`src/rtl/d_delay_line.sv`:
```
// -----------------------------------------------------------------------------
// d_delay_line
//
// Purpose:
//   WIDTH-bit, DEPTH-stage register chain with a valid bit per stage. Used as
//   the generic pipeline-delay / retiming element of the memory datapath.
//   Supports HOLD, SHIFT, broadcast LOAD and ROTATE modes, a synchronous flush,
//   a selectable output tap (with complement) and a registered occupancy count.
//
// Ports:
//   clk        in   1      rising-edge clock
//   rst_n      in   1      asynchronous active-low reset
//   en         in   1      stage update enable (0 = all stages hold)
//   flush      in   1      synchronous clear of data/valid, beats en and mode
//   mode       in   2      00 HOLD, 01 SHIFT, 10 LOAD, 11 ROTATE
//   d          in   WIDTH  input data
//   d_valid    in   1      valid bit accompanying d
//   tap_sel    in   TW     output tap index
//   q          out  WIDTH  data at the selected tap (RESET_VAL if out of range)
//   qbar       out  WIDTH  bitwise complement of q
//   q_valid    out  1      valid bit at the selected tap (0 if out of range)
//   dout       out  WIDTH  last stage
//   dout_valid out  1      valid bit of the last stage
//   count      out  CW     number of valid stages
// -----------------------------------------------------------------------------
module d_delay_line #(
    parameter int              WIDTH     = 8,
    parameter int              DEPTH     = 4,
    parameter logic [WIDTH-1:0] RESET_VAL = '0,
    localparam int             TW        = (DEPTH > 1) ? $clog2(DEPTH) : 1,
    localparam int             CW        = $clog2(DEPTH + 1)
) (
    input  logic             clk,
    input  logic             rst_n,
    input  logic             en,
    input  logic             flush,
    input  logic [1:0]       mode,
    input  logic [WIDTH-1:0] d,
    input  logic             d_valid,
    input  logic [TW-1:0]    tap_sel,
    output logic [WIDTH-1:0] q,
    output logic [WIDTH-1:0] qbar,
    output logic             q_valid,
    output logic [WIDTH-1:0] dout,
    output logic             dout_valid,
    output logic [CW-1:0]    count
);

    localparam logic [1:0] MODE_HOLD   = 2'b00;
    localparam logic [1:0] MODE_SHIFT  = 2'b01;
    localparam logic [1:0] MODE_LOAD   = 2'b10;
    localparam logic [1:0] MODE_ROTATE = 2'b11;

    // The tap mux is padded to a power of two so every tap_sel value decodes
    // to a defined entry; unused entries read as RESET_VAL / invalid.
    localparam int TAPS = 1 << TW;

    logic [WIDTH-1:0] r_stage [DEPTH];
    logic [DEPTH-1:0] r_vld;
    logic [CW-1:0]    r_count;

    logic [WIDTH-1:0] w_stage_next [DEPTH];
    logic [DEPTH-1:0] w_vld_next;
    logic [CW-1:0]    w_count_next;

    logic             w_hold;
    logic             w_shift;
    logic             w_load;
    logic             w_rotate;

    logic [WIDTH-1:0] w_tap_data [TAPS];
    logic [TAPS-1:0]  w_tap_vld;

    assign w_hold   = !en || (mode == MODE_HOLD);
    assign w_shift  = (mode == MODE_SHIFT);
    assign w_load   = (mode == MODE_LOAD);
    assign w_rotate = (mode == MODE_ROTATE);

    // Per-stage next-state selection. Stage 0 takes d on SHIFT and the last
    // stage on ROTATE; every other stage takes its predecessor in both modes.
    // With DEPTH=1 the ROTATE source of stage 0 is stage 0 itself, so ROTATE
    // degenerates to HOLD without special-casing.
    genvar gi;
    generate
        for (gi = 0; gi < DEPTH; gi++) begin : g_stage
            logic [WIDTH-1:0] w_shift_d;
            logic             w_shift_v;
            logic [WIDTH-1:0] w_rot_d;
            logic             w_rot_v;

            if (gi == 0) begin : g_head
                assign w_shift_d = d;
                assign w_shift_v = d_valid;
                assign w_rot_d   = r_stage[DEPTH-1];
                assign w_rot_v   = r_vld[DEPTH-1];
            end else begin : g_body
                assign w_shift_d = r_stage[gi-1];
                assign w_shift_v = r_vld[gi-1];
                assign w_rot_d   = r_stage[gi-1];
                assign w_rot_v   = r_vld[gi-1];
            end

            assign w_stage_next[gi] = flush    ? RESET_VAL   :
                                      w_hold   ? r_stage[gi] :
                                      w_shift  ? w_shift_d   :
                                      w_load   ? d           :
                                      w_rotate ? w_rot_d     :
                                                 r_stage[gi];

            assign w_vld_next[gi]   = flush    ? 1'b0        :
                                      w_hold   ? r_vld[gi]   :
                                      w_shift  ? w_shift_v   :
                                      w_load   ? d_valid     :
                                      w_rotate ? w_rot_v     :
                                                 r_vld[gi];
        end
    endgenerate

    // Count is the popcount of the next valid vector, so it tracks every mode
    // (including flush and LOAD) without separate increment/decrement logic.
    always_comb begin
        w_count_next = '0;
        for (int i = 0; i < DEPTH; i++) begin
            w_count_next = w_count_next + CW'(w_vld_next[i]);
        end
    end

    always_ff @(posedge clk or negedge rst_n) begin
        if (!rst_n) begin
            for (int i = 0; i < DEPTH; i++) begin
                r_stage[i] <= RESET_VAL;
            end
            r_vld   <= '0;
            r_count <= '0;
        end else begin
            for (int i = 0; i < DEPTH; i++) begin
                r_stage[i] <= w_stage_next[i];
            end
            r_vld   <= w_vld_next;
            r_count <= w_count_next;
        end
    end

    generate
        for (gi = 0; gi < TAPS; gi++) begin : g_tap
            if (gi < DEPTH) begin : g_real
                assign w_tap_data[gi] = r_stage[gi];
                assign w_tap_vld[gi]  = r_vld[gi];
            end else begin : g_pad
                assign w_tap_data[gi] = RESET_VAL;
                assign w_tap_vld[gi]  = 1'b0;
            end
        end
    endgenerate

    assign q          = w_tap_data[tap_sel];
    assign q_valid    = w_tap_vld[tap_sel];
    assign qbar       = ~q;
    assign dout       = r_stage[DEPTH-1];
    assign dout_valid = r_vld[DEPTH-1];
    assign count      = r_count;

endmodule

```
`config.mk`:
```
export PLATFORM = ihp-sg13g2
export DESIGN_NAME = d_delay_line
export DESIGN_NICKNAME = d
export VERILOG_FILES = /design/src/rtl/d_delay_line.sv
export SDC_FILE = /design/constraint.sdc
export NUM_CORES = 1
export LEC_CHECK = 0
export BUFFER_PORTS_ARGS = -buffer_cell sg13g2_buf_2
export CAP_MARGIN = 30
export CORE_ASPECT_RATIO = 2
export CORE_UTILIZATION = 40
export CTS_CLUSTER_DIAMETER = 120
export CTS_CLUSTER_SIZE = 8
export DETAILED_ROUTE_END_ITERATION = 8
export SLEW_MARGIN = 20
export SYNTH_ARGS = -nofsm -noshare
export SYNTH_HDL_FRONTEND = slang
export SYNTH_SLANG_ARGS = --single-unit
```
`constraint.sdc`:
```
create_clock -name clk -period 1.2 [get_ports clk]
set_input_delay 0.06 -clock clk [delete_from_list [all_inputs] [get_ports clk]]
set_output_delay 0.06 -clock clk [all_outputs]
set_load 0.02 [all_outputs]
```
# Yosys cells after proc, flatten, opt, wreduce, memory -nomap -nowiden
# Cells that the tools add are included.
# Widths: inputs -> output; s select.
# totals
output_inout_bits	29
wordCells	67
register_bits	39
inputBits	17
# classes
n_lt_le_gt_ge	2
n_mux	45
eq_ne	4
reduce_logical	5
add_sub_neg	3
bitwise_logic	2
# op_table
operator	n
$mux 8	22
$mux 1	21
$bmux 8 s2	1
$not 8->8	1
$eq 2x2->1 const B	2
$reduce_bool 4->1	1
$add 2x1->3	1
$add 3x1->3	1
$ge 3x3->1 const B	1
$lt 2x3->1 const B	1
$not 2->3	1
$add 1x1->2	1
$bmux 1 s2	1
$eq 2x1->1 const B	1
$logic_not 2->1	1
$ne 2x2->1 const B	1
$reduce_and 2->1	1
$logic_not 1->1	1
$logic_or 1x1->1	1

# Longest topological paths before layout
# Gate-level depths: netlist of run 1.
# logic_depth
depth_word	9
depth_mapped	6
depth_no_buf	5

# Worst setup path before layout of run 1
# No wires, ideal clock.
# synth_path
kind	register -> register
from	reg r_vld[3]
to	reg r_count[0], in the netlist count[0]
setup_time_ns	0.128
n_path_buf	0
stages_incl_launch_ff	6
slack_ns	0.202
required_ns	1.072
synth_period_minus_slack_ns	0.998
arrival_time_ns	0.870
cell_sequence	dfrbpq_1 -> nand2b_1 -> o21ai_1 -> a221oi_1 -> xnor2_1 -> xnor2_1
# synth_via
elab_chain_len	8
elab_cells_between_ends	13
classes_between	add/sub: 3; mux: 10
# synth_rtl
item	line	rtl
start: declaration	59	logic [DEPTH-1:0] r_vld;
start signal: assignment	139	r_vld <= w_vld_next;
$mux 1	114	w_rotate ? w_rot_v :
$mux 1	113	w_load ? d_valid :
$mux 1	112	w_shift ? w_shift_v :
$mux 1	111	w_hold ? r_vld[gi] :
$mux 1	110	assign w_vld_next[gi] = flush ? 1'b0 :
via w_vld_next[0]	63	logic [DEPTH-1:0] w_vld_next;
$add 1x1->2	124	w_count_next = w_count_next + CW'(w_vld_next[i]);
$add 2x1->3	124	
$add 3x1->3	124	
via w_count_next[0]	64	logic [CW-1:0] w_count_next;
end signal: assignment	140	r_count <= w_count_next;
end: declaration	60	logic [CW-1:0] r_count;
# The timed path passes the listed nets, and every way through them passes these cells.
# A chain may end at the register's enable or synchronous reset.

# Worst setup path after layout of run 1
# layout_path
from	reg r_vld[0]
to	reg r_count[1], in the netlist count[1]
# layout_via
elab_chain_len	8
elab_cells_between_ends	13
classes_between	add/sub: 3; mux: 10
# layout_rtl
item	line
$mux 1	114
$mux 1	113
$mux 1 *	112
$mux 1 *	111
$mux 1 *	110
via w_vld_next[1]	63
$add 1x1->2 *	124
$add 2x1->3 *	124
$add 3x1->3 *	124
via w_count_next[1]	64
# The timed path passes the listed nets; every way through them passes the cells marked *.

==> run_results.csv, run 1 <==
group,metric,value,unit
clock_network,htree_num_levels,3,
clock_network,clock_latency,230,ps
finish,antenna_cells,0,
power_and_ir_drop,leakage,325,nW
flow_run,max_cap_viol_count,0,
floorplanning,io_pins,46,
worst_setup_path,path_max_fanout,5,
sta,final.period_utilization,92.0,%
logic_synthesis,muxShareOfSynthArea,12.6,%
worst_setup_path,crit_path_end_kind,"flip-flop",
power_and_ir_drop,peakVddDrop,4.97,mV
place,placed_cell_area,0.00439,mm²
logic_synthesis,synth-compound-area-share,11.8,%
detailed_routing,viasPerCell,6.26,
worst_setup_path,reg2reg_to,"count[1]",
logic_synthesis,ys_ff_latch,39,
detailed_routing,drt_iter0_drc,186,
grt,grt_pass1_wl,12800,µm
floorplanning,tap_cells,0,
detailed_routing,ant_nets,0,
logic_synthesis,synth_area_leaders,"dfrbpq_1 (49%), mux4_1 (8.8%), nor2_1 (6.2%), nor3_1 (5.8%), a21oi_1 (5.6%)",
sta,drv_fanout,0,
detailed_routing,wl_per_cell,27.8,µm
logic_synthesis,synthFlopType,"dfrbpq_1",
sta,tns,0,ps
grt,grtUsageTotal,6.65,%
place,gp_congestion,0.489,
logic_synthesis,yosysTopAreaCell,"dfrbpq_1",
finish,final_nets,315,
worst_setup_path,startpoint,"r_vld[0]",
logic_synthesis,ys_types,22,
logic_synthesis,syn_area_per_cell,17.2,µm²
logic_synthesis,synth_top_area_share,49.2,%
clock_network,cts_tree,"built",
sta,slew_headroom,84.3,%
sta,clock_skew,2.87,ps
worst_setup_path,r2r-start,"r_vld[0]",
logic_synthesis,synth_most_common_cell,"dfrbpq_1",
logic_synthesis,yosysSeqAreaShare,49.2,%
sta,timing.final.crit_period,1100,ps
logic_synthesis,synth_simple_gate_area_share,18.3,%
place,hpwlAfterDp,6410,µm
grt,antenna_found_initial,0,
logic_synthesis,synth_nets,243,
floorplanning,initial_core_util,41.3,%
logic_synthesis,synth_cells,226,
worst_setup_path,crit_path_end,"count[1]",
logic_synthesis,ys_top_cells_by_count,"dfrbpq_1 (39), nor2_1 (33), nor3_1 (25)",
worst_setup_path,required,1300,ps
clock_network,clkSinkCount,39,
sta,setup-violations-final,0,
clock_network,cts.clk_slew.worst_paths,40,ps
finish,post-route-util,48.3,%
floorplanning,core-area,0.00941,mm²
finish,area_growth,17.1,%
detailed_routing,drcViolationCount,0,
detailed_routing,finalWirelength,8250,µm
finish,fin_area,0.00454,mm²
sta,drv_slew,0,
grt,overflow,0,
clock_network,root_buffer,"buf_4",
floorplanning,die_x,105,µm
clock_network,cts_setup_buffers,0,
worst_setup_path,reg2reg_slack,100,ps
detailed_routing,first_pass_iters,4,
worst_setup_path,reg2reg_depth,5,
sta,final_hold_viol_count,0,
worst_setup_path,worst_ep_arrival_time,1210,ps
finish,layout-drive-gt1-share,20.9,%
floorplanning,num_rows,36,
sta,rsz0062_at_grt,"false",
logic_synthesis,synthXorXnorAreaFrac,1.50,%
worst_hold_path,min_path_type,"input pin to flip-flop",
place,portBuffers,45,
power_and_ir_drop,powerDensity,652,mW/mm²
floorplanning,die_height,174,µm
logic_synthesis,synth_comb_area_leader,"simple AND/OR/NAND/NOR gates",
worst_setup_path,startpoint_type,"flip-flop",
worst_setup_path,crit_type,"flip-flop to flip-flop",
grt,grt_pass1_vias,1860,
logic_synthesis,yosysWarningCount,1,
floorplanning,dieArea,0.0182,mm²
clock_network,cts_buffers,9,
sta,max_freq,906,MHz
detailed_routing,vias,1858,
run_status,status,"complete, no violations",
finish,fillCellCount,570,
sta,tightest_slew,395,ps
grt,grt_max_degree,9,
logic_synthesis,synth_area,0.00388,mm²
power_and_ir_drop,fin_total_pwr,2.96,mW
clock_network,cts_buffer_depth,2,
==> critical path: stages, from the launching register on <==
cell      delay [ps]
dfrbpq_1         210
nand2b_1          90
o21ai_1           50
a221oi_1         340
a221oi_1         190
nor3_2           100
==> layout by cell type, fill, tap and decap left out, drive strengths merged <==
master	count
and2	1
nand2	19
dfrbpq	39
a21o	2
and3	2
a221oi	13
buf	85
mux2	8
dlygate4sd3	1
nor2	33
o21ai	3
xor2	1
inv	22
xnor2	3
nor3	26
a21oi	24
mux4	9
nand2b	3
nor2b	3
==> layer usage <==
layer	wire length, µm	global-route usage, %
Metal5	0	0
Metal4	227	0.208
Metal3	3040	7.80
Metal2	4980	20.1
==> timing repair <==
action | CTS | global route
hold buffers | 1 | 0
endpoints found under the hold margin | 2 | 0
gates resized for setup | 0 | 0
setup endpoints to repair | 0 | 0
==> logic make-up after synthesis <==
kind of cell | Yosys count
AOI/OAI and AO/OA | 42
xor gates and xnor gates | 4
buffers and inverters | 37
DFF | 39
muxes | 17
and+or+nand+nor | 87
==> how the worst min path moves through the flow <==
| stage | to | cells after the start | start | slack (ps) |
|---|---|---|---|---|
| after floorplan | count[0] | 0 | rst_n | 160 |
| after global routing | g_stage[3].w_rot_d[5] | 3 | d[5] | 20 |
| after detailed placement | g_stage[3].w_rot_d[4] | 2 | flush | 230 |
| final | g_stage[3].w_rot_d[5] | 3 | d[5] | 30 |
| after global placement | g_stage[3].w_rot_d[1] | 2 | flush | 240 |
| after CTS | g_stage[3].w_rot_d[5] | 3 | d[5] | 30 |
==> per-stage QoR <==
stage	cells	hold slack, ps	setup WS [ps]
after floorplan	226	157	202
after global placement	286	241	79.4
after detailed placement	286	235	33.7
after CTS	297	27.1	109
after global routing	297	22.2	39.4
final	297	33.7	96.1
==> report_power, final <==
group / switching [mW] / total (mW) / internal, mW
sequential: 0.0518 / 1.93 / 1.88
combinational: 0.258 / 0.466 / 0.208
clock: 0.289 / 0.566 / 0.277
==> layout make-up <==
cell class | count | area (µm²) | share of cell area [%]
clock inverters | 1 | 5.44 | 0.120
repair buffers | 77 | 668 | 14.7
multi-input cells | 150 | 1710 | 37.7
clock buffers | 9 | 131 | 2.88
inverters | 21 | 114 | 2.52
flip-flops and latches | 39 | 1910 | 42.1
==> flip-flops by register name, indices dropped and copies added, names as in the netlist <==
register and count:
r_vld 4, g_stage.w_rot_d 24, dout 8, count 3
No activity file was read; power rests on OpenSTA's default activity.
==> run 2: changes to the inputs <==
clock period = 1.3 ns   (was 1.2 ns; I/O delays follow)
==> run_results.csv, run 2 (synthesized netlist as in run 1, its figures left out) <==
group,metric,value,unit
worst_setup_path,slowest_delay,360,ps
detailed_routing,finalWirelength,8170,µm
detailed_routing,drt_iter0_drc,119,
sta,max_freq,892,MHz
sta,drv_slew,0,
clock_network,cts.clk_slew.worst_paths,40,ps
run_status,status,"complete, no violations",
grt,grt_max_degree,9,
clock_network,cts_resized,0,
floorplanning,die_x,105,µm
power_and_ir_drop,leakage,319,nW
worst_setup_path,path_max_fanout,5,
clock_network,cts_buffers,9,
floorplanning,core-area,0.00941,mm²
finish,layout-drive-gt1-share,21.4,%
clock_network,cts_buffer_depth,2,
place,gp_congestion,0.489,
detailed_routing,drcViolationCount,0,
detailed_routing,viasPerCell,6.20,
detailed_routing,wl_per_cell,27.7,µm
floorplanning,io_pins,46,
detailed_routing,vias,1830,
sta,tightest_slew,372,ps
worst_setup_path,cp_num_buf_inv,3,
worst_setup_path,worstPathCellList,"dlygate4sd3_1 > buf_2 > buf_1 > a221oi_1 > a221oi_1 > nor3_2",
clock_network,clkSinkCount,39,
grt,overflow,0,
worst_setup_path,crit_type,"input pin to flip-flop",
sta,rsz0062_at_grt,"false",
power_and_ir_drop,powerDensity,604,mW/mm²
grt,antenna_found_initial,0,
sta,slew_headroom,85.2,%
sta,timing.final.crit_period,1120,ps
grt,grt_pass1_wl,12900,µm
finish,antenna_cells,0,
sta,drv_fanout,0,
sta,final_hold_viol_count,0,
worst_hold_path,min_path_type,"input pin to flip-flop",
finish,area_growth,16.6,%
finish,final_common_cell,"buf_2",
worst_setup_path,worst_ep_arrival_time,1220,ps
grt,grtUsageTotal,6.59,%
worst_setup_path,startpoint_type,"input pin",
flow_run,max_cap_viol_count,0,
sta,whs,50.0,ps
worst_setup_path,crit_family,"buffers and inverters",
grt,grt_pass1_vias,1914,
place,portBuffers,45,
floorplanning,num_rows,36,
finish,post-route-util,48.1,%
worst_setup_path,slowest_stage,"dlygate4sd3_1",
floorplanning,die_height,174,µm
detailed_routing,ant_nets,0,
worst_setup_path,required,1390,ps
worst_setup_path,crit_path_end_kind,"flip-flop",
sta,setup-violations-final,0,
power_and_ir_drop,peakVddDrop,5.58,mV
finish,largest_reg_flops,24,
worst_setup_path,path_common_cell,"a221oi_1",
floorplanning,dieArea,0.0182,mm²
finish,final_nets,313,
clock_network,root_buffer,"buf_4",
place,hpwlAfterDp,6420,µm
sta,final.period_utilization,86.3,%
sta,tns,0,ps
clock_network,htree_num_levels,3,
detailed_routing,first_pass_iters,4,
clock_network,cts_setup_buffers,0,
finish,final_cell_mix,"buf_2 (53), dfrbpq_1 (39), nor2_1 (33)",
power_and_ir_drop,fin_total_pwr,2.73,mW
clock_network,cts_tree,"built",
floorplanning,tap_cells,0,
sta,clock_skew,7.40,ps
floorplanning,initial_core_util,41.3,%
clock_network,clock_latency,230,ps
==> run 2: changes by cell type in the layout (fill, tap and decap cells not counted) <==
cell	delta
buf_4	-1
buf_1	-3
buf_2	+2
==> run 2: final timing paths <==
kind | from | endpoint | slack (ps) | cells after the start
worst max-delay path | flush | count[1] | 180 | 6
worst min-delay path | d[6] | g_stage[3].w_rot_d[6] | 50 | 3
worst max register to register | r_vld[0] | count[1] | 210 | 5
worst min register to register | g_stage[1].w_rot_d[0] | g_stage[1].w_rot_d[0] | 330 | 2
max in group asynchronous | rst_n | g_stage[2].w_rot_d[7] | 810 | 3
min in group asynchronous | rst_n | dout[1] | 90 | 1
==> run 2: repair_timing <==
| action | in CTS | in global routing |
|---|---|---|
| hold endpoints to repair | 1 | 0 |
| endpoints found under the setup margin | 0 | 0 |
| hold buffers | 1 | 0 |
==> run 2: routing by layer <==
layer   GRT usage, %  wire length, µm
Metal4             0              141
Metal2          19.6             5050
Metal5             0                0
Metal3          8.08             2980
==> run 2: where the power goes <==
part	internal, mW	switching [mW]
Combinational	0.190	0.236
Sequential	1.73	0.0480
Clock	0.256	0.268
==> run 2: through the flow <==
step                      setup WS [ps]  instance area, µm²  cells
after detailed placement            115                4370    284
after CTS                           178                4530    295
after floorplan                     302                3880    226
after global routing                113                4530    295
final                               178                4530    295
after global placement              169                4370    284
==> run 2: area by class of cell <==
class	instances	area (µm²)
Clock buffer	9	131
Clock inverter	1	5.44
Fill cell	590	4880
Inverter	21	114
Multi-Input combinational cell	150	1710
Sequential cell	39	1910
Timing Repair Buffer	75	650
==> run 2: worst min-delay path: stages <==
cell	delay, ps
buf_2	60
nand2_1	50
a221oi_1	60
